This run uses the ASAP7 PDK with modified .lib files. The gates' delay, capacitance and power values were changed, so the results differ from those of the original ASAP7. The other PDK files (.lef, .gds, wire RC) are unchanged.

<file path="config.mk">
export PLATFORM = asap7
export DESIGN_NAME = step_input_ctrl
export DESIGN_NICKNAME = d
export VERILOG_FILES = /design/src/rtl/step_input_ctrl_pkg.sv /design/src/rtl/button_debounce.sv /design/src/rtl/step_input_ctrl.sv
export SDC_FILE = /design/constraint.sdc
export NUM_CORES = 1
export LEC_CHECK = 0
export ABC_CLOCK_PERIOD_IN_PS = 450
export BUFFER_PORTS_ARGS = -buffer_cell BUFx2_ASAP7_75t_R
export CORE_MARGIN = 1
export CORE_UTILIZATION = 35
export CORNER = TC
export DETAILED_ROUTE_END_ITERATION = 6
export GPL_TIMING_DRIVEN = 0
export PLACE_DENSITY_LB_ADDON = 0.1
export SKIP_LAST_GASP = 1
export SYNTH_ARGS = -nofsm -noshare
export SYNTH_HDL_FRONTEND = slang
export SYNTH_HIERARCHICAL = 1
export SYNTH_MINIMUM_KEEP_SIZE = 0
export SYNTH_SLANG_ARGS = --single-unit
export TC_NLDM_LIB_FILES = /design/modified/asap7sc7p5t_AO_RVT_TT_nldm_211120.lib /design/modified/asap7sc7p5t_INVBUF_RVT_TT_nldm_220122.lib /design/modified/asap7sc7p5t_OA_RVT_TT_nldm_211120.lib /design/modified/asap7sc7p5t_SIMPLE_RVT_TT_nldm_211120.lib /design/modified/asap7sc7p5t_SEQ_RVT_TT_nldm_220123.lib
</file>
<file path="constraint.sdc">
# times in ps, capacitances in fF
create_clock -name clk -period 450 [get_ports clk]
set_input_delay 22.5 -clock clk [delete_from_list [all_inputs] [get_ports clk]]
set_output_delay 22.5 -clock clk [all_outputs]
set_load 5 [all_outputs]
</file>
<file path="src/rtl/step_input_ctrl_pkg.sv">
// Shared types and defaults for the board-input conditioning stage.
// Latency: n/a (types and constants only).
// Backpressure: n/a.
package step_input_ctrl_pkg;

   // Run-mode state encoding
   typedef enum logic [0:0] {
      MANUAL = 1'b0,
      AUTO   = 1'b1
   } mode_e;

   localparam int DEF_SYNC_STAGES = 2;
   localparam int DEF_DB_CYCLES   = 500000;    // 5 ms at 100 MHz
   localparam int DEF_AUTO_DIV    = 25000000;  // 4 Hz at 100 MHz
   localparam int STEP_CNT_W      = 16;

   // Counter width for a modulus of n; a modulus of 1 still needs one bit.
   function automatic int cnt_width(input int n);
      return (n > 1) ? $clog2(n) : 1;
   endfunction

endpackage

</file>
<file path="src/rtl/button_debounce.sv">
// Synchronises one raw push-button, debounces it and emits a press pulse.
// Latency: press high the cycle after edge SYNC_STAGES+DB_CYCLES (edge 0 samples the new level).
// Backpressure: none; the pulse is lost if nothing consumes it.
//
// Ports: clk/rst (async active-low), btn raw level, press one-cycle rising-edge pulse.
module button_debounce
   import step_input_ctrl_pkg::*;
#(
   parameter int SYNC_STAGES = DEF_SYNC_STAGES,
   parameter int DB_CYCLES   = DEF_DB_CYCLES
) (
   input  logic clk,
   input  logic rst,
   input  logic btn,
   output logic press
);

   localparam int            CW       = cnt_width(DB_CYCLES);
   localparam logic [CW-1:0] CNT_LAST = CW'(DB_CYCLES - 1);

   logic [SYNC_STAGES-1:0] sync_q;
   logic                   stable_q;
   logic                   stable_d_q;
   logic [CW-1:0]          cnt_q;
   logic                   lvl;

   assign lvl = sync_q[SYNC_STAGES-1];

   always_ff @(posedge clk or negedge rst) begin
      if (!rst) begin
         sync_q     <= '0;
         stable_q   <= 1'b0;
         stable_d_q <= 1'b0;
         cnt_q      <= '0;
         press      <= 1'b0;
      end else begin
         sync_q <= {sync_q[SYNC_STAGES-2:0], btn};

         // Any agreement with the stable level restarts the stability window.
         if (lvl == stable_q) begin
            cnt_q <= '0;
         end else if (cnt_q == CNT_LAST) begin
            stable_q <= lvl;
            cnt_q    <= '0;
         end else begin
            cnt_q <= cnt_q + CW'(1);
         end

         // Registered edge detect keeps the pulse off any combinational path.
         stable_d_q <= stable_q;
         press      <= stable_q & ~stable_d_q;
      end
   end

endmodule

</file>
<file path="src/rtl/step_input_ctrl.sv">
// Conditions board buttons/switches and generates the processor step enable.
// Latency: sw_sync SYNC_STAGES edges; manual step_en after edge SYNC_STAGES+DB_CYCLES+1.
// Backpressure: none; step_en is a free-running one-cycle strobe.
//
// Ports: clk/rst (async active-low), btn_step/btn_mode raw buttons, sw raw switches,
//        sw_sync synchronised switches, step_en strobe, auto_mode run mode,
//        step_cnt wrapping count of step_en pulses.
module step_input_ctrl
   import step_input_ctrl_pkg::*;
#(
   parameter int N_SW        = 5,
   parameter int SYNC_STAGES = DEF_SYNC_STAGES,
   parameter int DB_CYCLES   = DEF_DB_CYCLES,
   parameter int AUTO_DIV    = DEF_AUTO_DIV
) (
   input  logic                  clk,
   input  logic                  rst,
   input  logic                  btn_step,
   input  logic                  btn_mode,
   input  logic [N_SW-1:0]       sw,
   output logic [N_SW-1:0]       sw_sync,
   output logic                  step_en,
   output logic                  auto_mode,
   output logic [STEP_CNT_W-1:0] step_cnt
);

   localparam logic [0:0] ST_MANUAL = MANUAL;
   localparam logic [0:0] ST_AUTO   = AUTO;

   localparam int            DW       = cnt_width(AUTO_DIV);
   localparam logic [DW-1:0] DIV_LAST = DW'(AUTO_DIV - 1);

   logic                              press_step;
   logic                              press_mode;
   logic [SYNC_STAGES-1:0][N_SW-1:0]  sw_pipe;
   logic [0:0]                        state_q;
   logic [DW-1:0]                     div_q;
   logic                              div_wrap;
   logic                              next_step;

   button_debounce #(
      .SYNC_STAGES (SYNC_STAGES),
      .DB_CYCLES   (DB_CYCLES)
   ) u_db_step (
      .clk   (clk),
      .rst   (rst),
      .btn   (btn_step),
      .press (press_step)
   );

   button_debounce #(
      .SYNC_STAGES (SYNC_STAGES),
      .DB_CYCLES   (DB_CYCLES)
   ) u_db_mode (
      .clk   (clk),
      .rst   (rst),
      .btn   (btn_mode),
      .press (press_mode)
   );

   // Switches are level inputs for the display path; synchronise only.
   always_ff @(posedge clk or negedge rst) begin
      if (!rst) begin
         sw_pipe <= '0;
      end else begin
         sw_pipe <= {sw_pipe[SYNC_STAGES-2:0], sw};
      end
   end

   assign sw_sync  = sw_pipe[SYNC_STAGES-1];
   assign div_wrap = (div_q == DIV_LAST);

   // The step decision uses only the current state, so a mode press in the
   // same cycle neither suppresses a due auto step nor a manual press.
   always_comb begin
      next_step = 1'b0;
      if (state_q == ST_AUTO) begin
         next_step = div_wrap;
      end else begin
         next_step = press_step;
      end
   end

   always_ff @(posedge clk or negedge rst) begin
      if (!rst) begin
         state_q  <= ST_MANUAL;
         div_q    <= '0;
         step_en  <= 1'b0;
         step_cnt <= '0;
      end else begin
         case (state_q)
            ST_MANUAL: begin
               if (press_mode) begin
                  state_q <= ST_AUTO;
                  div_q   <= '0;
               end
            end
            ST_AUTO: begin
               div_q <= div_wrap ? '0 : div_q + DW'(1);
               if (press_mode) begin
                  state_q <= ST_MANUAL;
               end
            end
            default: begin
               state_q <= ST_MANUAL;
            end
         endcase

         step_en  <= next_step;
         step_cnt <= step_cnt + STEP_CNT_W'(next_step);
      end
   end

   assign auto_mode = (state_q == ST_AUTO);

endmodule

</file>
<file path="asap7_excerpts/config.mk">
# Excerpt of asap7/config.mk
# A value set with ?= is a default, which the design's own settings replace.
export DONT_USE_CELLS          = *x1p*_ASAP7* *xp*_ASAP7*
export DONT_USE_CELLS          += SDF* ICG*
export PLACE_DENSITY ?= 0.60
export MIN_ROUTING_LAYER       ?= M2
export MIN_CLK_ROUTING_LAYER   ?= M4
export MAX_ROUTING_LAYER       ?= M7
</file>
<file path="asap7_excerpts/tech.lef">
# Excerpt of asap7/lef/asap7_tech_1x_201209.lef
LAYER M1
  TYPE ROUTING ;
  DIRECTION VERTICAL ;
  PITCH 0.036 ;
  WIDTH 0.018 ;
END M1
LAYER M2
  TYPE ROUTING ;
  DIRECTION HORIZONTAL ;
  WIDTH 0.018 ;
  PITCH 0.045 0.036 ;
END M2
LAYER M3
  TYPE ROUTING ;
  DIRECTION VERTICAL ;
  PITCH 0.036 ;
  WIDTH 0.018 ;
END M3
LAYER M4
  TYPE ROUTING ;
  DIRECTION HORIZONTAL ;
  PITCH 0.048 ;
  WIDTH 0.024 ;
END M4
LAYER M5
  TYPE ROUTING ;
  DIRECTION VERTICAL ;
  PITCH 0.048 ;
  WIDTH 0.024 ;
END M5
LAYER M6
  TYPE ROUTING ;
  DIRECTION HORIZONTAL ;
  PITCH 0.064 ;
  WIDTH 0.032 ;
END M6
LAYER M7
  TYPE ROUTING ;
  DIRECTION VERTICAL ;
  PITCH 0.064 ;
  WIDTH 0.032 ;
  TYPE ROUTING ;
  DIRECTION VERTICAL ;
END M7
# Excerpt of asap7/lef/asap7sc7p5t_28_R_1x_220121a.lef
SITE asap7sc7p5t
  CLASS CORE ;
  SIZE 0.054 BY 0.270 ;
END asap7sc7p5t
</file>
<file path="asap7_excerpts/setRC.tcl">
# Excerpt of asap7/setRC.tcl
# kohm/um and fF/um, for estimates until the routed wires are extracted.
set_layer_rc -layer M2 -resistance 4.62311E-02 -capacitance 1.84542E-01
set_layer_rc -layer M3 -resistance 3.63251E-02 -capacitance 1.53955E-01
set_layer_rc -layer M4 -resistance 2.03083E-02 -capacitance 1.89434E-01
set_layer_rc -layer M5 -resistance 1.93005E-02 -capacitance 1.71593E-01
set_layer_rc -layer M6 -resistance 1.18619E-02 -capacitance 1.76146E-01
set_layer_rc -layer M7 -resistance 1.25311E-02 -capacitance 1.47030E-01
set_wire_rc -signal -resistance 3.23151E-02 -capacitance 1.73323E-01
set_wire_rc -clock -resistance 5.13971E-02 -capacitance 1.44549E-01
</file>
<file path="asap7_excerpts/modified/cells.lib">
/* modified .lib: these are not the original PDK's values */
/* An excerpt, not the whole library; the values are the modified ones that the flow read. Cells:
   for some kinds of gate, the type with the most total area after synthesis of the first run. Some
   cells of the worst setup path after layout of the first run are included. Some of that path's
   arcs have their delay table, with only the index points near the path's slews and loads. Of an
   arc's conditions, only those that set its delay on the path are kept. Further tables are
   examples, with their first few index points only. Units and nominal conditions, the same in each
   file, are given once. Everything else is left out. */
/* /design/modified/asap7sc7p5t_AO_RVT_TT_nldm_211120.lib (modified) */
library (asap7sc7p5t_AO_RVT_TT_nldm_211120) {
  delay_model : table_lookup;
  capacitive_load_unit (1,ff);
  leakage_power_unit : "1pW";
  time_unit : "1ps";
  voltage_unit : "1V";
  nom_voltage : 0.7;
  lu_table_template (delay_template_7x7_x1) {
    variable_1 : input_net_transition;
    variable_2 : total_output_net_capacitance;
  }
  cell (AO21x1_ASAP7_75t_R) {
    area : 0.08748;
    leakage_power () {
      value : 158.946;
    }
    pin (Y) {
      direction : output;
      function : "(A1 * A2) + (B)";
    }
    pin (A1) {
      direction : input;
      capacitance : 0.683911;
      rise_capacitance : 0.683911;
      fall_capacitance : 0.673399;
    }
    pin (A2) {
      direction : input;
      capacitance : 0.701125;
      rise_capacitance : 0.701125;
      fall_capacitance : 0.70062;
    }
    pin (B) {
      direction : input;
      capacitance : 0.702007;
      rise_capacitance : 0.694347;
      fall_capacitance : 0.702007;
    }
  }
  cell (AO21x2_ASAP7_75t_R) {
    area : 0.10206;
    pin (Y) {
      direction : output;
      function : "(A1 * A2) + (B)";
      timing () {
        related_pin : "A2";
        timing_sense : positive_unate;
        timing_type : combinational;
        cell_fall (delay_template_7x7_x1) {
          index_1 ("20, 40");
          index_2 ("2.88, 5.76");
          values ( \
            "47.8218, 56.513", \
            "56.845, 65.5058" \
          );
        }
      }
    }
    pin (A1) {
      direction : input;
      capacitance : 0.684297;
      rise_capacitance : 0.684297;
      fall_capacitance : 0.674982;
    }
    pin (A2) {
      direction : input;
      capacitance : 0.703314;
      rise_capacitance : 0.703314;
      fall_capacitance : 0.70282;
    }
    pin (B) {
      direction : input;
      capacitance : 0.704109;
      rise_capacitance : 0.695203;
      fall_capacitance : 0.704109;
    }
  }
}
/* /design/modified/asap7sc7p5t_INVBUF_RVT_TT_nldm_220122.lib (modified) */
library (asap7sc7p5t_INVBUF_RVT_TT_nldm_211120) {
  lu_table_template (delay_template_7x7_x1) {
    variable_1 : input_net_transition;
    variable_2 : total_output_net_capacitance;
  }
  cell (BUFx2_ASAP7_75t_R) {
    area : 0.0729;
    leakage_power () {
      value : 175.99;
    }
    pin (Y) {
      direction : output;
      function : "A";
    }
    pin (A) {
      direction : input;
      capacitance : 0.528936;
      rise_capacitance : 0.528936;
      fall_capacitance : 0.528888;
    }
  }
  cell (BUFx6f_ASAP7_75t_R) {
    area : 0.1458;
    pin (Y) {
      direction : output;
      function : "A";
      timing () {
        related_pin : "A";
        timing_sense : positive_unate;
        timing_type : combinational;
        cell_fall (delay_template_7x7_x1) {
          index_1 ("5, 10, 20, 40");
          index_2 ("5.76, 11.52, 23.04");
          values ( \
            "15.0266, 18.1472, 23.7175", \
            "16.547, 19.674, 25.2528", \
            "19.4875, 22.6148, 28.1803", \
            "24.5699, 27.8058, 33.417" \
          );
        }
      }
    }
    pin (A) {
      direction : input;
      capacitance : 1.19084;
      rise_capacitance : 1.18967;
      fall_capacitance : 1.19084;
    }
  }
  cell (INVx1_ASAP7_75t_R) {
    area : 0.04374;
    leakage_power () {
      value : 67.5296;
    }
    pin (Y) {
      direction : output;
      function : "!A";
      timing () {
        related_pin : "A";
        timing_sense : negative_unate;
        timing_type : combinational;
        cell_rise (delay_template_7x7_x1) {
          index_1 ("5, 10");
          index_2 ("0.72, 1.44, 2.88");
          values ( \
            "10.2226, 14.5651, 23.0517", \
            "12.8751, 17.1915, 25.6231" \
          );
        }
      }
    }
    pin (A) {
      direction : input;
      capacitance : 0.68812;
      rise_capacitance : 0.68812;
      fall_capacitance : 0.687808;
    }
  }
}
/* /design/modified/asap7sc7p5t_OA_RVT_TT_nldm_211120.lib (modified) */
library (asap7sc7p5t_OA_RVT_TT_nldm_211120) {
  lu_table_template (delay_template_7x7_x1) {
    variable_1 : input_net_transition;
    variable_2 : total_output_net_capacitance;
  }
  power_lut_template (power_template_7x7_x1) {
    variable_1 : input_transition_time;
    variable_2 : total_output_net_capacitance;
  }
  cell (OA211x2_ASAP7_75t_R) {
    area : 0.11664;
    pin (Y) {
      direction : output;
      function : "(A1 * B * C) + (A2 * B * C)";
      timing () {
        related_pin : "C";
        timing_sense : positive_unate;
        timing_type : combinational;
        when : "(A1 * A2 * B)";
        cell_fall (delay_template_7x7_x1) {
          index_1 ("10, 20, 40, 80");
          index_2 ("1.44, 2.88");
          values ( \
            "53.7206, 59.3897", \
            "58.5246, 64.1876", \
            "69.1859, 74.8405", \
            "89.0869, 94.8336" \
          );
        }
      }
    }
    pin (A1) {
      direction : input;
      capacitance : 0.663805;
      rise_capacitance : 0.657047;
      fall_capacitance : 0.663805;
    }
    pin (A2) {
      direction : input;
      capacitance : 0.702995;
      rise_capacitance : 0.702645;
      fall_capacitance : 0.702995;
    }
    pin (B) {
      direction : input;
      capacitance : 0.535584;
      rise_capacitance : 0.535584;
      fall_capacitance : 0.527067;
    }
    pin (C) {
      direction : input;
      capacitance : 0.550057;
      rise_capacitance : 0.550057;
      fall_capacitance : 0.538364;
    }
  }
  cell (OAI21x1_ASAP7_75t_R) {
    area : 0.11664;
    leakage_power () {
      value : 154.094;
    }
    pin (Y) {
      direction : output;
      function : "(!A1 * !A2) + (!B)";
      internal_power () {
        related_pin : "B";
        when : "(!A1 * A2)";
        rise_power (power_template_7x7_x1) {
          index_1 ("5, 10");
          index_2 ("0.72, 1.44, 2.88");
          values ( \
            "0.482823, 0.488009, 0.496341", \
            "0.468759, 0.478151, 0.481565" \
          );
        }
      }
    }
    pin (A1) {
      direction : input;
      capacitance : 1.51286;
      rise_capacitance : 1.51286;
      fall_capacitance : 1.49199;
    }
    pin (A2) {
      direction : input;
      capacitance : 1.2954;
      rise_capacitance : 1.2954;
      fall_capacitance : 1.29529;
    }
    pin (B) {
      direction : input;
      capacitance : 1.70094;
      rise_capacitance : 1.69803;
      fall_capacitance : 1.70094;
    }
  }
}
/* /design/modified/asap7sc7p5t_SIMPLE_RVT_TT_nldm_211120.lib (modified) */
library (asap7sc7p5t_SIMPLE_RVT_TT_nldm_211120) {
  lu_table_template (delay_template_7x7_x1) {
    variable_1 : input_net_transition;
    variable_2 : total_output_net_capacitance;
  }
  power_lut_template (power_template_7x7_x1) {
    variable_1 : input_transition_time;
    variable_2 : total_output_net_capacitance;
  }
  cell (AND3x1_ASAP7_75t_R) {
    area : 0.08748;
    leakage_power () {
      value : 71.5396;
    }
    pin (Y) {
      direction : output;
      function : "(A * B * C)";
      timing () {
        related_pin : "A";
        timing_sense : positive_unate;
        timing_type : combinational;
        cell_rise (delay_template_7x7_x1) {
          index_1 ("5, 10");
          index_2 ("0.72, 1.44");
          values ( \
            "22.9984, 26.9699", \
            "24.359, 28.3801" \
          );
        }
      }
    }
    pin (A) {
      direction : input;
      capacitance : 0.613345;
      rise_capacitance : 0.612666;
      fall_capacitance : 0.613345;
    }
    pin (B) {
      direction : input;
      capacitance : 0.575136;
      rise_capacitance : 0.575136;
      fall_capacitance : 0.562745;
    }
    pin (C) {
      direction : input;
      capacitance : 0.574382;
      rise_capacitance : 0.574382;
      fall_capacitance : 0.560848;
    }
  }
  cell (NAND2x1_ASAP7_75t_R) {
    area : 0.08748;
    leakage_power () {
      value : 126.817;
    }
    pin (Y) {
      direction : output;
      function : "(!A) + (!B)";
      timing () {
        related_pin : "A";
        timing_sense : negative_unate;
        timing_type : combinational;
        cell_rise (delay_template_7x7_x1) {
          index_1 ("5, 10, 20");
          index_2 ("0.72, 1.44, 2.88");
          values ( \
            "10.5846, 13.6081, 19.5053", \
            "12.3343, 15.4571, 21.3345", \
            "16.0657, 19.1296, 25.0799" \
          );
        }
      }
    }
    pin (A) {
      direction : input;
      capacitance : 0.940674;
      rise_capacitance : 0.940674;
      fall_capacitance : 0.906272;
    }
    pin (B) {
      direction : input;
      capacitance : 0.940814;
      rise_capacitance : 0.939401;
      fall_capacitance : 0.940814;
    }
  }
  cell (NOR2x1_ASAP7_75t_R) {
    area : 0.08748;
    leakage_power () {
      value : 67.2915;
    }
    pin (Y) {
      direction : output;
      function : "(!A * !B)";
      timing () {
        related_pin : "A";
        timing_sense : negative_unate;
        timing_type : combinational;
        cell_rise (delay_template_7x7_x1) {
          index_1 ("5, 10, 20");
          index_2 ("0.72, 1.44, 2.88");
          values ( \
            "8.16661, 10.6354, 15.4988", \
            "9.48967, 11.9779, 16.8667", \
            "11.5903, 14.3591, 19.2741" \
          );
        }
      }
    }
    pin (A) {
      direction : input;
      capacitance : 1.1015;
      rise_capacitance : 1.06012;
      fall_capacitance : 1.1015;
    }
    pin (B) {
      direction : input;
      capacitance : 1.1189;
      rise_capacitance : 1.1189;
      fall_capacitance : 1.11618;
    }
  }
  cell (OR3x1_ASAP7_75t_R) {
    area : 0.08748;
    leakage_power () {
      value : 134.35;
    }
    pin (Y) {
      direction : output;
      function : "(A) + (B) + (C)";
      timing () {
        related_pin : "B";
        timing_sense : positive_unate;
        timing_type : combinational;
        cell_fall (delay_template_7x7_x1) {
          index_1 ("40, 80");
          index_2 ("2.88, 5.76, 11.52");
          values ( \
            "55.4242, 68.1276, 91.6494", \
            "64.2067, 77.2862, 101.102" \
          );
        }
      }
      timing () {
        related_pin : "C";
        timing_sense : positive_unate;
        timing_type : combinational;
        cell_fall (delay_template_7x7_x1) {
          index_1 ("20, 40, 80");
          index_2 ("0.72, 1.44");
          values ( \
            "38.3299, 42.7478", \
            "42.866, 47.3274", \
            "49.3611, 54.0121" \
          );
        }
      }
    }
    pin (A) {
      direction : input;
      capacitance : 0.66249;
      rise_capacitance : 0.66249;
      fall_capacitance : 0.660141;
    }
    pin (B) {
      direction : input;
      capacitance : 0.619429;
      rise_capacitance : 0.606752;
      fall_capacitance : 0.619429;
    }
    pin (C) {
      direction : input;
      capacitance : 0.61975;
      rise_capacitance : 0.60589;
      fall_capacitance : 0.61975;
    }
  }
  cell (OR4x1_ASAP7_75t_R) {
    area : 0.10206;
    pin (Y) {
      direction : output;
      function : "(A) + (B) + (C) + (D)";
      timing () {
        related_pin : "D";
        timing_sense : positive_unate;
        timing_type : combinational;
        cell_fall (delay_template_7x7_x1) {
          index_1 ("10, 20, 40");
          index_2 ("1.44, 2.88");
          values ( \
            "51.3436, 59.4591", \
            "53.6626, 61.7771", \
            "57.8449, 65.9184" \
          );
        }
      }
    }
    pin (A) {
      direction : input;
      capacitance : 0.667716;
      rise_capacitance : 0.667716;
      fall_capacitance : 0.663598;
    }
    pin (B) {
      direction : input;
      capacitance : 0.618078;
      rise_capacitance : 0.606003;
      fall_capacitance : 0.618078;
    }
    pin (C) {
      direction : input;
      capacitance : 0.61351;
      rise_capacitance : 0.601472;
      fall_capacitance : 0.61351;
    }
    pin (D) {
      direction : input;
      capacitance : 0.6353;
      rise_capacitance : 0.621367;
      fall_capacitance : 0.6353;
    }
  }
  cell (TIEHIx1_ASAP7_75t_R) {
    area : 0.04374;
    leakage_power () {
      value : 1.16619;
    }
    pin (H) {
      direction : output;
      function : "1";
    }
  }
  cell (XNOR2x2_ASAP7_75t_R) {
    area : 0.16038;
    leakage_power () {
      value : 326.421;
    }
    pin (Y) {
      direction : output;
      function : "(A * B) + (!A * !B)";
      timing () {
        related_pin : "A";
        timing_sense : positive_unate;
        timing_type : combinational;
        when : "B";
        cell_rise (delay_template_7x7_x1) {
          index_1 ("5, 10");
          index_2 ("1.44, 2.88");
          values ( \
            "27.0364, 31.5991", \
            "28.4619, 33.024" \
          );
        }
      }
      internal_power () {
        related_pin : "B";
        when : "!A";
        rise_power (power_template_7x7_x1) {
          index_1 ("5, 10");
          index_2 ("1.44, 2.88");
          values ( \
            "0.587629, 0.597035", \
            "0.582878, 0.591894" \
          );
        }
      }
    }
    pin (A) {
      direction : input;
      capacitance : 1.02129;
      rise_capacitance : 1.01681;
      fall_capacitance : 1.02129;
    }
    pin (B) {
      direction : input;
      capacitance : 0.987365;
      rise_capacitance : 0.987365;
      fall_capacitance : 0.877559;
    }
  }
}
/* /design/modified/asap7sc7p5t_SEQ_RVT_TT_nldm_220123.lib (modified) */
library (asap7sc7p5t_SEQ_RVT_TT_nldm_220123) {
  lu_table_template (delay_template_7x7) {
    variable_1 : input_net_transition;
    variable_2 : total_output_net_capacitance;
  }
  power_lut_template (passive_power_template_7x1) {
    variable_1 : input_transition_time;
  }
  cell (DFFASRHQNx1_ASAP7_75t_R) {
    area : 0.37908;
    leakage_power () {
      value : 346.266;
    }
    pin (QN) {
      direction : output;
      function : "IQN";
      timing () {
        related_pin : "CLK";
        timing_sense : non_unate;
        timing_type : rising_edge;
        cell_fall (delay_template_7x7) {
          index_1 ("10, 20, 40");
          index_2 ("2.88, 5.76, 11.52");
          values ( \
            "73.0821, 87.317, 110.234", \
            "76.6446, 90.882, 113.801", \
            "82.6523, 96.894, 119.829" \
          );
        }
      }
    }
    pin (CLK) {
      direction : input;
      capacitance : 0.592511;
      rise_capacitance : 0.592511;
      fall_capacitance : 0.590203;
      internal_power () {
        when : "(!D * !RESETN * !SETN * !QN)";
        rise_power (passive_power_template_7x1) {
          index_1 ("5, 10");
          values ( \
            "0.240313, 0.237697" \
          );
        }
      }
    }
    pin (D) {
      direction : input;
      capacitance : 0.718949;
      rise_capacitance : 0.718949;
      fall_capacitance : 0.715206;
    }
    pin (RESETN) {
      direction : input;
      capacitance : 0.946931;
      rise_capacitance : 0.946931;
      fall_capacitance : 0.943775;
    }
    pin (SETN) {
      direction : input;
      capacitance : 1.3817;
      rise_capacitance : 1.37887;
      fall_capacitance : 1.3817;
    }
    ff (IQN,IQNN) {
      clear : "!SETN";
      clocked_on : "CLK";
      next_state : "!D";
      preset : "!RESETN";
    }
  }
}
</file>
The following results are with the modified .lib, not the original.
# Word-level counts from Yosys, hierarchy flattened
# Index checks and enable logic that the tools add are counted.
op_classes:
  add_sub_neg: 4
  n_mul: 0
  div: 0
  n_lt_le_gt_ge: 0
  eq_ne: 6
  shift: 0
  n_mux: 11
  n_bitwise: 7
  n_reduce_logical: 2
op_table:
  columns: ["operator", "n"]
  rows:
  - ["$mux 19", 4]
  - ["$mux 25", 2]
  - ["$pmux 25 s2", 1]
  - ["$add 19x1->19 const B", 2]
  - ["$eq 19x19->1 const B", 2]
  - ["$add 25x1->25 const B", 1]
  - ["$eq 25x25->1 const B", 1]
  - ["$add 16x1->16", 1]
  - ["$not 1->1", 5]
  - ["$reduce_and 2->1", 2]
  - ["$mux 1", 3]
  - ["$and 1x1->1", 2]
  - ["$eq 1x1->1", 2]
  - ["$ne 2x1->1 const B", 1]
  - ["$pmux 1 s2", 1]
word_totals:
  register_bits: 101
  latchBits: 0
  mem_bits_rw: 0
  mem_bits_ro: 0
  input_bits: 9
  out_inout_bits: 23
  mem_count: 0

# Logic depth before layout (Yosys ltp)
# Gate-level depths: netlist of the first run.
depth:
  ltp_word: 3
  depth_mapped: 8

# Modules after synthesis
# The synthesis of the first run kept the hierarchy.
by_module_without_submodules:
  columns: ["module", "instances", "cells_per_inst", "area_per_inst_um2"]
  rows:
  - ["step_input_ctrl", 1, 284, 41.568]
  - ["button_debounce at u_db_step", 1, 100, 16.534]
  - ["button_debounce at u_db_mode", 1, 98, 16.417]

# Worst setup path before layout of the first run
# No wires, ideal clock.
synth_path:
  kind: "register to register"
  from: "register div_q[4]"
  to: "register div_q[20]"
  setup_time_ps: 8.3
  arrival_time_ps: 359.0
  path_slack_ps: 82.7
  path_stages_with_launch: 7
  synth_period_minus_slack_ps: 367.3
  path_cell_list: "DFFASRHQNx1 -> OR3x1 -> OR3x1 -> BUFx6f -> OR4x1 -> AO21x2 -> OA211x2"
synth_between:
  elab_chain_len: 3
  elab_cells_between_ends: 4
synth_lines:
  columns: ["element", "line", "text"]
  rows:
  - ["start, declared", "step_input_ctrl.sv:37", "logic [DW-1:0] div_q;"]
  - ["start signal, assigned", "step_input_ctrl.sv:99", "div_q <= div_wrap ? '0 : div_q + DW'(1);"]
  - ["$add 25x1->25 / $eq 25x25->1 (equally long branches)", "step_input_ctrl.sv:99, step_input_ctrl.sv:71", null]
  - ["$mux 25 *", "step_input_ctrl.sv:99", null]
  - ["$pmux 25 s2 *", "step_input_ctrl.sv:91", "case (state_q)"]
# Mark *: on every way between the ends. The rest lies on a longest branch, timed or not.
# A chain may end at the register's enable or synchronous reset.

# Worst setup path after layout of the first run
# Ends and elaborated chain as after synthesis.

# Cells and area after synthesis of the first run, for the excerpt's cell types
synth_cells_by_type:
  columns: ["lib_cell", "n", "total_area_um2"]
  rows:
  - ["DFFASRHQNx1", 101, 38.287]
  - ["OAI21x1", 28, 3.266]
  - ["XNOR2x2", 19, 3.047]
  - ["INVx1", 60, 2.624]
  - ["OA211x2", 21, 2.449]
  - ["OR3x1", 27, 2.362]
  - ["AND3x1", 22, 1.925]
  - ["OR4x1", 18, 1.837]
  - ["NAND2x1", 20, 1.750]
  - ["BUFx2", 21, 1.531]
  - ["NOR2x1", 17, 1.487]
  - ["AO21x1", 9, 0.787]
  - ["BUFx6f", 2, 0.292]
  - ["TIEHIx1", 3, 0.131]
  - ["AO21x2", 1, 0.102]
  - ["types not in the excerpt (17)", 113, 12.641]
  - ["total", 482, 74.518]

# Slew, load and delay along the final worst setup path of the first run
# With extracted wires. A load is pins plus wire; the timer also models wire resistance, so a delay can differ from the table's value at that load.
layout_launch:
  kind: "register to register"
  launch_clk_at_ps: 57.2
layout_path_arcs:
  columns: ["lib_cell", "arc", "edge_in_out", "wire_delay_in_ps", "input_slew_ps", "load_cap_fF", "arc_delay_ps", "out_arrival_ps"]
  rows:
  - ["DFFASRHQNx1", "CLK to QN", "rise to fall", 0.0, 28.6, 3.99, 84.5, 141.7]
  - ["OR3x1", "B to Y", "fall to fall", 0.6, 50.0, 4.98, 66.6, 208.9]
  - ["OR3x1", "C to Y", "fall to fall", 0.7, 52.3, 1.23, 48.0, 257.6]
  - ["BUFx6f", "A to Y", "fall to fall", 0.1, 19.7, 9.42, 20.8, 278.5]
  - ["OR4x1", "D to Y", "fall to fall", 1.1, 14.4, 1.52, 52.7, 332.4]
  - ["AO21x2", "A2 to Y", "fall to fall", 0.1, 24.4, 4.01, 52.6, 385.1]
  - ["OA211x2", "C to Y", "fall to fall", 1.2, 34.9, 0.82, 64.0, 450.3]
layout_capture:
  arrival_time_ps: 450.4
  required_time_ps: 500.9
  path_slack_ps: 50.5

The following results are with the modified .lib, not the original.
==> impl_metrics.yaml, run 1 <==
timing:
  worstMarginPinSlew_ps: 117
  period_share: 0.888
  period_minus_slack_ps: 400
  worst_slack_ps: 50.5
  rsz0062_at_grt: "no"
  hold_viol_final: 0
  setup-tns-final_ps: 0
  drv_slew: 0
  timing.fmax_mhz: 2500
  slew_headroom: 0.633
  hold_ws_ps: 7.72
  setup_violations: 0
  finClkSkew_ps: 5.36
yosys:
  seq_area_frac_synth: 0.514
  synth_seq_cells: 101
  synth_area_um2: 74.5
  synthDistinctLibCells: 32
  synth-main-ff-cell: "DFFASRHQNx1"
  async_flop_share: 1.00
  syn_avg_cell_area_um2: 0.155
  synthCells: 482
  ys_warn_count: 34
run:
  maxCapViolations: 0
drt:
  drt_iter0_drc: 155
  viasPerCell: 6.43
  totalWireLength_um: 1300
  drc: 0
  wl_m3_um: 666
  via_count: 4935
  wl_per_cell_um: 1.70
  wl_m2_um: 542
  drt-pass1-iter-count: 4
  dr_wl_m4_um: 68
  antenna_left: 0
setup_path:
  crit_family: "simple AND/OR/NAND/NOR gates"
  crit_fanout: 10
  crit_chain: "OR3x1, OR3x1, BUFx6f, OR4x1, AO21x2, OA211x2"
  crit_type: "reg2reg"
  cp.required_ps: 501
  end_kind: "flip-flop"
  cp-start-kind: "flip-flop"
  critPathMaxStageDelay_ps: 84
  ff2ff_setup_slack_ps: 50
  crit_top_cell: "OR3x1"
  slowest_stage: "DFFASRHQNx1"
  arrival_ps: 450
  crit_buf_inv: 1
power:
  power.internal_mw: 0.258
  leakagePower_nw: 79.6
  p_sw_mw: 0.133
  power_density_nw_per_um2: 4360
  power_frac_comb: 0.086
  power_frac_clock: 0.548
  switching_share: 0.340
  peakVddDrop_mv: 2.03
  pwr-share-seq: 0.366
global_route:
  grt_busiest_layer: "M2"
  grt_max_degree: 45
  gr-total-overflow: 0
  grt_pass1_wl_um: 2150
  grt_pass1_vias: 4512
  m3_usage: 0.119
  track_usage: 0.0586
  gr-usage-m2: 0.135
  gr-usage-m4: 0.0176
place:
  dp_hpwl_um: 895
  placedInstanceArea_um2: 85.0
  place.gp.congestion: 0.540
  port_buffers: 31
  dp_slack_ps: 61.3
clocking:
  clockBufferDepth: 2
  clk_pin_slew_ps: 29
  cts_tree: "built"
  cts_buffers: 9
  postCtsSetupRepairBufs: 0
  cts-resized-gates: 0
  clock_latency_ps: 58
  cts-hold-fix-buffers: 32
  cts_sinks: 101
  cts_htree_levels: 3
  cts-root-buf: "BUFx4"
final_layout:
  layout_common_cells: "DFFASRHQNx1 (101), TIEHIx1 (101), BUFx2 (83)"
  drive_gt1_frac: 0.325
  final_core_util: 0.431
  nNetsFinal: 665
  design_area_um2: 89.7
  fill_cells: 1061
  diodes: 0
  syn2layout_area_growth_pct: 20.3
status:
  outcome: "finished, final reports clean"
floorplanning:
  die_area_um2: 275
  die_h_um: 16.6
  initial_core_util: 0.358
  placementRows: 53
  core_um2: 208
  die_x_um: 16.6
  num_io_pins: 32
hold_path:
  hold_class: "in2async"
[through the flow]
stage,power (mW),std cells
2_1_floorplan,0.164,580
3_3_place_gp,0.173,717
3_5_place_dp,0.176,719
4_1_cts,0.397,767
5_1_grt,0.406,767
6_report,0.391,767
[sequential cells by signal, summed over array words and instances, names as in the netlist]
signal	count
div_q	25
u_db_step/sync_q	2
u_db_step/cnt_q	19
u_db_mode/sync_q	2
u_db_step/stable_d_q	1
u_db_mode/cnt_q	19
u_db_step/stable_q	1
u_db_mode/press	1
u_db_mode/stable_q	1
step_en	1
auto_mode	1
sw_pipe	5
u_db_step/press	1
sw_sync	5
u_db_mode/stable_d_q	1
step_cnt	16
[worst register-to-register path: stages (launching register included)]
cell         delay [ps]
DFFASRHQNx1          84
OR3x1                67
OR3x1                49
BUFx6f               21
OR4x1                54
AO21x2               53
OA211x2              65
[cell usage after synthesis (3+ instances only)]
cell type / count / area, um2
DFFASRHQNx1: 101 / 38.3
INVx1: 60 / 2.62
OAI21x1: 28 / 3.27
OR3x1: 27 / 2.36
AND3x1: 22 / 1.92
BUFx2: 21 / 1.53
OA211x2: 21 / 2.45
AND2x2: 20 / 1.75
NAND2x1: 20 / 1.75
XNOR2x2: 19 / 3.05
OR2x2: 18 / 1.57
OR4x1: 18 / 1.84
NOR2x1: 17 / 1.49
OR5x1: 16 / 1.87
OA21x2: 14 / 1.43
XOR2x2: 12 / 1.92
AO21x1: 9 / 0.787
AND4x1: 7 / 0.714
AO221x1: 4 / 0.583
AO32x1: 4 / 0.467
AOI21x1: 4 / 0.467
AND5x1: 3 / 0.350
BUFx3: 3 / 0.262
TIEHIx1: 3 / 0.131
[per-layer routing]
layer,up-vias,share of wire
M1,1895,-
M2,2850,0.42
M3,168,0.51
M4,22,0.052
M5,0,0.019
M6,0,0
M7,-,0
[path summary, 6_finish.rpt]
path                                 start                   to  cells past startpoint
min in group clk                  btn_step  u_db_step/sync_q[0]                      5
worst min-delay path                   rst            div_q[15]                      5
worst min register to register  sw_pipe[1]           sw_sync[1]                      1
worst max register to register    div_q[4]            div_q[20]                      6
worst max-delay path              div_q[4]            div_q[20]                      6
max in group asynchronous              rst           sw_pipe[0]                      5
[kinds of logic after synthesis]
logic type | Yosys count | share of synthesized area
AND/OR/NAND/NOR | 173 | 0.219
flip-flops | 101 | 0.514
AO/OA/AOI/OAI | 88 | 0.135
buffers and inverters | 86 | 0.0632
XOR/XNOR | 31 | 0.0667
other | 3 | 0.00176
[power by group through the flow]
stage,Clock (mW),Sequential (mW),Combinational (mW)
after floorplan,0,0.148,0.0161
after global placement,0,0.148,0.0253
after detailed placement,0,0.148,0.0283
after CTS,0.220,0.143,0.0336
after global routing,0.227,0.143,0.0355
final,0.214,0.143,0.0335
[final cells by class]
cell class | count | area, um2 | share of cell area
multi-input combinational | 292 | 31.4 | 0.350
clock buffer | 12 | 1.94 | 0.0216
tap | 106 | 3.09 | 0.0345
tie | 101 | 4.42 | 0.0493
buffer | 26 | 2.08 | 0.0232
timing repair buffer | 65 | 5.48 | 0.0611
sequential | 101 | 38.3 | 0.427
inverter | 60 | 2.62 | 0.0293
clock inverter | 4 | 0.365 | 0.00406
Power figures use the tool's default switching activity.
==> run 2, diff against run 1 <==
--- a/config.mk
+++ b/config.mk
@@ -6,7 +6,8 @@
 export NUM_CORES = 1
 export LEC_CHECK = 0
 export ABC_CLOCK_PERIOD_IN_PS = 450
-export BUFFER_PORTS_ARGS = -buffer_cell BUFx2_ASAP7_75t_R
+export BUFFER_PORTS_ARGS = -buffer_cell BUFx4_ASAP7_75t_R
+export CAP_MARGIN = 25
 export CORE_MARGIN = 1
 export CORE_UTILIZATION = 35
 export CORNER = TC
==> constraint.sdc (replaced) <==
# times in ps, capacitances in fF
create_clock -name clk -period 450 [get_ports clk]
set_input_delay 22.5 -clock clk [delete_from_list [all_inputs] [get_ports clk]]
set_output_delay 22.5 -clock clk [all_outputs]
set_load 0.5 [all_outputs]
The following results are with the modified .lib, not the original.
==> impl_metrics.yaml, run 2 (same netlist as run 1, synthesis figures left out) <==
status:
  outcome: "finished, violations left"
  violations: "negative hold slack"
clocking:
  clockBufferDepth: 2
  postCtsSetupRepairBufs: 0
  clock_latency_ps: 58
  cts-root-buf: "BUFx4"
  clk_pin_slew_ps: 31
  cts_sinks: 101
  cts_htree_levels: 3
  cts_tree: "built"
  cts_buffers: 9
global_route:
  grt_pass1_wl_um: 2110
  m3_usage: 0.113
  grt_pass1_vias: 4478
  grt_busiest_layer: "M2"
  grt_max_degree: 102
  track_usage: 0.0572
  gr-usage-m4: 0.0173
  gr-usage-m2: 0.135
  gr-total-overflow: 0
setup_path:
  end_kind: "flip-flop"
  crit_chain: "OR3x1, OR3x1, BUFx6f, OR4x1, AO21x2, OA211x2"
  reg2reg_to: "div_q[20]"
  r2r_start: "div_q[4]"
  cp.required_ps: 502
  reg2reg_depth: 6
  ff2ff_setup_slack_ps: 53
  slowest_stage: "DFFASRHQNx1"
  crit_type: "reg2reg"
  crit_top_cell: "OR3x1"
  critPathLaunch: "div_q[4]"
  cp-start-kind: "flip-flop"
  arrival_ps: 450
  crit_fanout: 10
  critPathMaxStageDelay_ps: 85
floorplanning:
  num_io_pins: 32
  die_h_um: 16.6
  initial_core_util: 0.358
  core_um2: 208
  die_area_um2: 275
  placementRows: 53
  die_x_um: 16.6
final_layout:
  nNetsFinal: 652
  top_regs: "div_q x25, u_db_mode/cnt_q x19, u_db_step/cnt_q x19"
  final_core_util: 0.430
  diodes: 0
  largest_reg_flops: 25
  register_area_um2: 38.3
  layout_common_cells: "DFFASRHQNx1 (101), TIEHIx1 (101), INVx1 (60)"
  largest-register: "div_q"
  syn2layout_area_growth_pct: 20.1
  fill_cells: 1042
  multi_input_area_um2: 31.4
  drive_gt1_frac: 0.312
drt:
  totalWireLength_um: 1270
  dr_wl_m4_um: 71
  wl_m3_um: 632
  drt-pass1-iter-count: 4
  antenna_left: 0
  wl_m2_um: 541
  viasPerCell: 6.45
  via_count: 4863
  wl_per_cell_um: 1.68
  drt_iter0_drc: 162
  drc: 0
timing:
  period_share: 0.883
  worstMarginPinSlew_ps: 275
  finClkSkew_ps: 5.45
  setup_violations: 0
  setup-tns-final_ps: 0
  slew_headroom: 0.140
  period_minus_slack_ps: 397
  hold_viol_final: 7
  worst_slack_ps: 52.6
  hold_ws_ps: -5.87
  drv_slew: 0
  rsz0062_at_grt: "no"
  timing.fmax_mhz: 2520
power:
  peakVddDrop_mv: 1.89
  power_density_nw_per_um2: 4590
  leakagePower_nw: 80.7
place:
  port_buffers: 31
  dp_hpwl_um: 856
  dp_slack_ps: 62.3
  place.gp.congestion: 0.537
hold_path:
  hold_class: "in2async"
run:
  maxCapViolations: 0
[run 2: timing repair]
action | 4_1_cts | 5_1_grt
resized for setup | 0 | 0
hold endpoints to repair | 7 | 0
hold buffers | 21 | 0
[run 2: worst max-delay path, delay by kind of cell (launching register included)]
kind / cells / cell delay, ps
simple gates: 3 / 169
compound gates: 2 / 115
flops: 1 / 85
buf+inv: 1 / 21
[run 2: stage by stage]
stage                     total power [mW]  hold WS, ps  cell area (um2)  std cells
after floorplan                      0.163       0.0677             78.8        580
after global placement               0.173         30.8             85.1        717
after detailed placement             0.173         30.8             85.1        717
after CTS                            0.416         2.36             89.5        754
after global routing                 0.425        0.157             89.5        754
final                                0.410        -5.87             89.5        754
[run 2: area by class of cell]
cell class / instances / share of cell area
sequential: 101 / 0.428
multi-input combinational: 292 / 0.351
timing repair buffer: 52 / 0.0525
tie: 101 / 0.0494
tap: 106 / 0.0346
inverter: 60 / 0.0293
clock buffer: 12 / 0.0249
buffer: 26 / 0.0233
clock inverter: 4 / 0.00717
[run 2: layer usage]
metal  vias to the layer above  part of all wire
M1                        1869                 -
M2                        2806              0.43
M3                         166              0.50
M4                          22             0.056
M5                           0             0.018
M6                           0                 0
M7                           -                 0
[run 2: worst max path at each step]
stage / end / slack, ps / cells after the start
after floorplan: div_q[20] / 83 / 6
after global placement: div_q[20] / 64 / 6
after detailed placement: div_q[20] / 62 / 6
after CTS: div_q[20] / 54 / 6
after global routing: div_q[20] / 45 / 6
final: div_q[20] / 53 / 6
[run 2: power by group]
part | switching, mW | internal, mW
sequential | 0.00279 | 0.140
clock | 0.114 | 0.124
combinational | 0.0184 | 0.0103
==> run 3, diff against run 2 <==
--- a/config.mk
+++ b/config.mk
@@ -5,10 +5,11 @@
 export SDC_FILE = /design/constraint.sdc
 export NUM_CORES = 1
 export LEC_CHECK = 0
-export ABC_CLOCK_PERIOD_IN_PS = 450
 export BUFFER_PORTS_ARGS = -buffer_cell BUFx4_ASAP7_75t_R
 export CAP_MARGIN = 25
-export CORE_MARGIN = 1
+export CELL_PAD_IN_SITES_DETAIL_PLACEMENT = 1
+export CELL_PAD_IN_SITES_GLOBAL_PLACEMENT = 1
+export CORE_MARGIN = 1.5
 export CORE_UTILIZATION = 35
 export CORNER = TC
 export DETAILED_ROUTE_END_ITERATION = 6
The following results are with the modified .lib, not the original.
==> impl_metrics.yaml, run 3 (same netlist as run 1, synthesis figures left out) <==
status:
  violations: "negative hold slack, max-slew violations"
  outcome: "finished, violations left"
drt:
  antenna_left: 0
  via_count: 4940
  wl_per_cell_um: 1.84
  drt_iter0_drc: 137
  totalWireLength_um: 1390
  drt-pass1-iter-count: 3
  viasPerCell: 6.53
  drc: 0
final_layout:
  layout_common_cells: "DFFASRHQNx1 (101), TIEHIx1 (101), INVx1 (60)"
  final_core_util: 0.432
  diodes: 0
  fin_cells: 756
  nNetsFinal: 654
  syn2layout_area_growth_pct: 20.6
  top_regs: "div_q x25, u_db_mode/cnt_q x19, u_db_step/cnt_q x19"
  largest-register: "div_q"
  drive_gt1_frac: 0.314
  largest_reg_flops: 25
clocking:
  cts_htree_levels: 3
  cts_buffers: 9
  cts_sinks: 101
  postCtsSetupRepairBufs: 0
  cts_tree: "built"
  cts-root-buf: "BUFx4"
  clock_latency_ps: 59
  clk_pin_slew_ps: 30
  clockBufferDepth: 2
floorplanning:
  num_io_pins: 32
  initial_core_util: 0.358
  placementRows: 53
  die_h_um: 17.6
  die_x_um: 17.6
  core_um2: 208
  die_area_um2: 309
setup_path:
  r2r_start: "div_q[4]"
  crit_fanout: 10
  crit_type: "reg2reg"
  ff2ff_setup_slack_ps: 55
  reg2reg_to: "div_q[20]"
  cp-start-kind: "flip-flop"
  end_kind: "flip-flop"
  arrival_ps: 447
  reg2reg_depth: 6
  cp.required_ps: 502
global_route:
  grt_pass1_wl_um: 2320
  grt_max_degree: 102
  gr-total-overflow: 0
  track_usage: 0.0570
  grt_pass1_vias: 4897
timing:
  period_share: 0.877
  period_minus_slack_ps: 395
  worstMarginPinSlew_ps: 328
  rsz0062_at_grt: "no"
  drv_slew: 13
  hold_ws_ps: -7.36
  setup-tns-final_ps: 0
  timing.fmax_mhz: 2530
  hold_viol_final: 19
  slew_headroom: -0.0241
  setup_violations: 0
  finClkSkew_ps: 6.07
power:
  leakagePower_nw: 81.1
  peakVddDrop_mv: 1.65
  power_density_nw_per_um2: 4650
run:
  maxCapViolations: 0
place:
  place.gp.congestion: 0.538
  dp_cells: 717
  dp_hpwl_um: 957
  port_buffers: 31
hold_path:
  hold_class: "in2async"
-- run 3: changes by cell type in the layout (fill, tap and decap cells not counted), sizes merged --
cell	before	now
CKINVDC	1	2
BUF	90	93
INV	63	61
-- run 3: metal layers --
layer | vias to the layer above | GRT usage | routed length, um
M1 | 1873 | - | -
M2 | 2886 | 0.123 | 565
M3 | 151 | 0.122 | 725
M4 | 30 | 0.0123 | 61
M5 | 0 | 0.0183 | 40
M6 | 0 | 0 | 0
M7 | - | 0 | 0
-- run 3: power breakdown --
group          leakage (nW)  switching (mW)  internal, mW
logic                  58.3          0.0187        0.0105
clock network          5.04           0.116         0.130
registers              17.8         0.00276         0.140
total                  81.1           0.137         0.281
-- run 3: layout make-up --
type | instances | area, um2
fill | 1250 | 118
sequential | 101 | 38.3
multi-input combinational | 292 | 31.4
timing repair buffer | 54 | 4.84
tie | 101 | 4.42
tap | 106 | 3.09
inverter | 60 | 2.62
clock buffer | 13 | 2.38
buffer | 26 | 2.08
clock inverter | 3 | 0.787
-- run 3: stage by stage --
| stage | cell area (um2) | hold WS, ps | power, mW | setup WS, ps |
|---|---|---|---|---|
| after floorplan | 78.8 | 0.0677 | 0.163 | 82.7 |
| after global placement | 85.1 | 30.7 | 0.173 | 64.4 |
| after detailed placement | 85.1 | 30.8 | 0.174 | 62.5 |
| after CTS | 89.8 | 2.03 | 0.422 | 56.5 |
| after global routing | 89.9 | 0.519 | 0.432 | 45.7 |
| final | 89.9 | -7.36 | 0.418 | 55.1 |
-- run 3: repair_timing --
item,in CTS,in global routing
endpoints found under the setup margin,0,0
endpoints found under the hold margin,7,2
hold buffers,21,2
resized for setup,0,0
-- run 3: worst max-delay path by stage --
stage	from	to	cells after the start
3_5_place_dp	div_q[4]	div_q[20]	6
5_1_grt	div_q[4]	div_q[20]	6
6_report	div_q[4]	div_q[20]	6
2_1_floorplan	div_q[4]	div_q[20]	6
3_3_place_gp	div_q[21]	step_cnt[11]	6
4_1_cts	div_q[4]	div_q[20]	6
-- run 3: worst max-delay path, cell delays in order, from the launching register on --
cell and delay, ps:
DFFASRHQNx1 84, OR3x1 67, OR3x1 48, BUFx6f 21, OR4x1 54, AO21x2 52
OA211x2 62
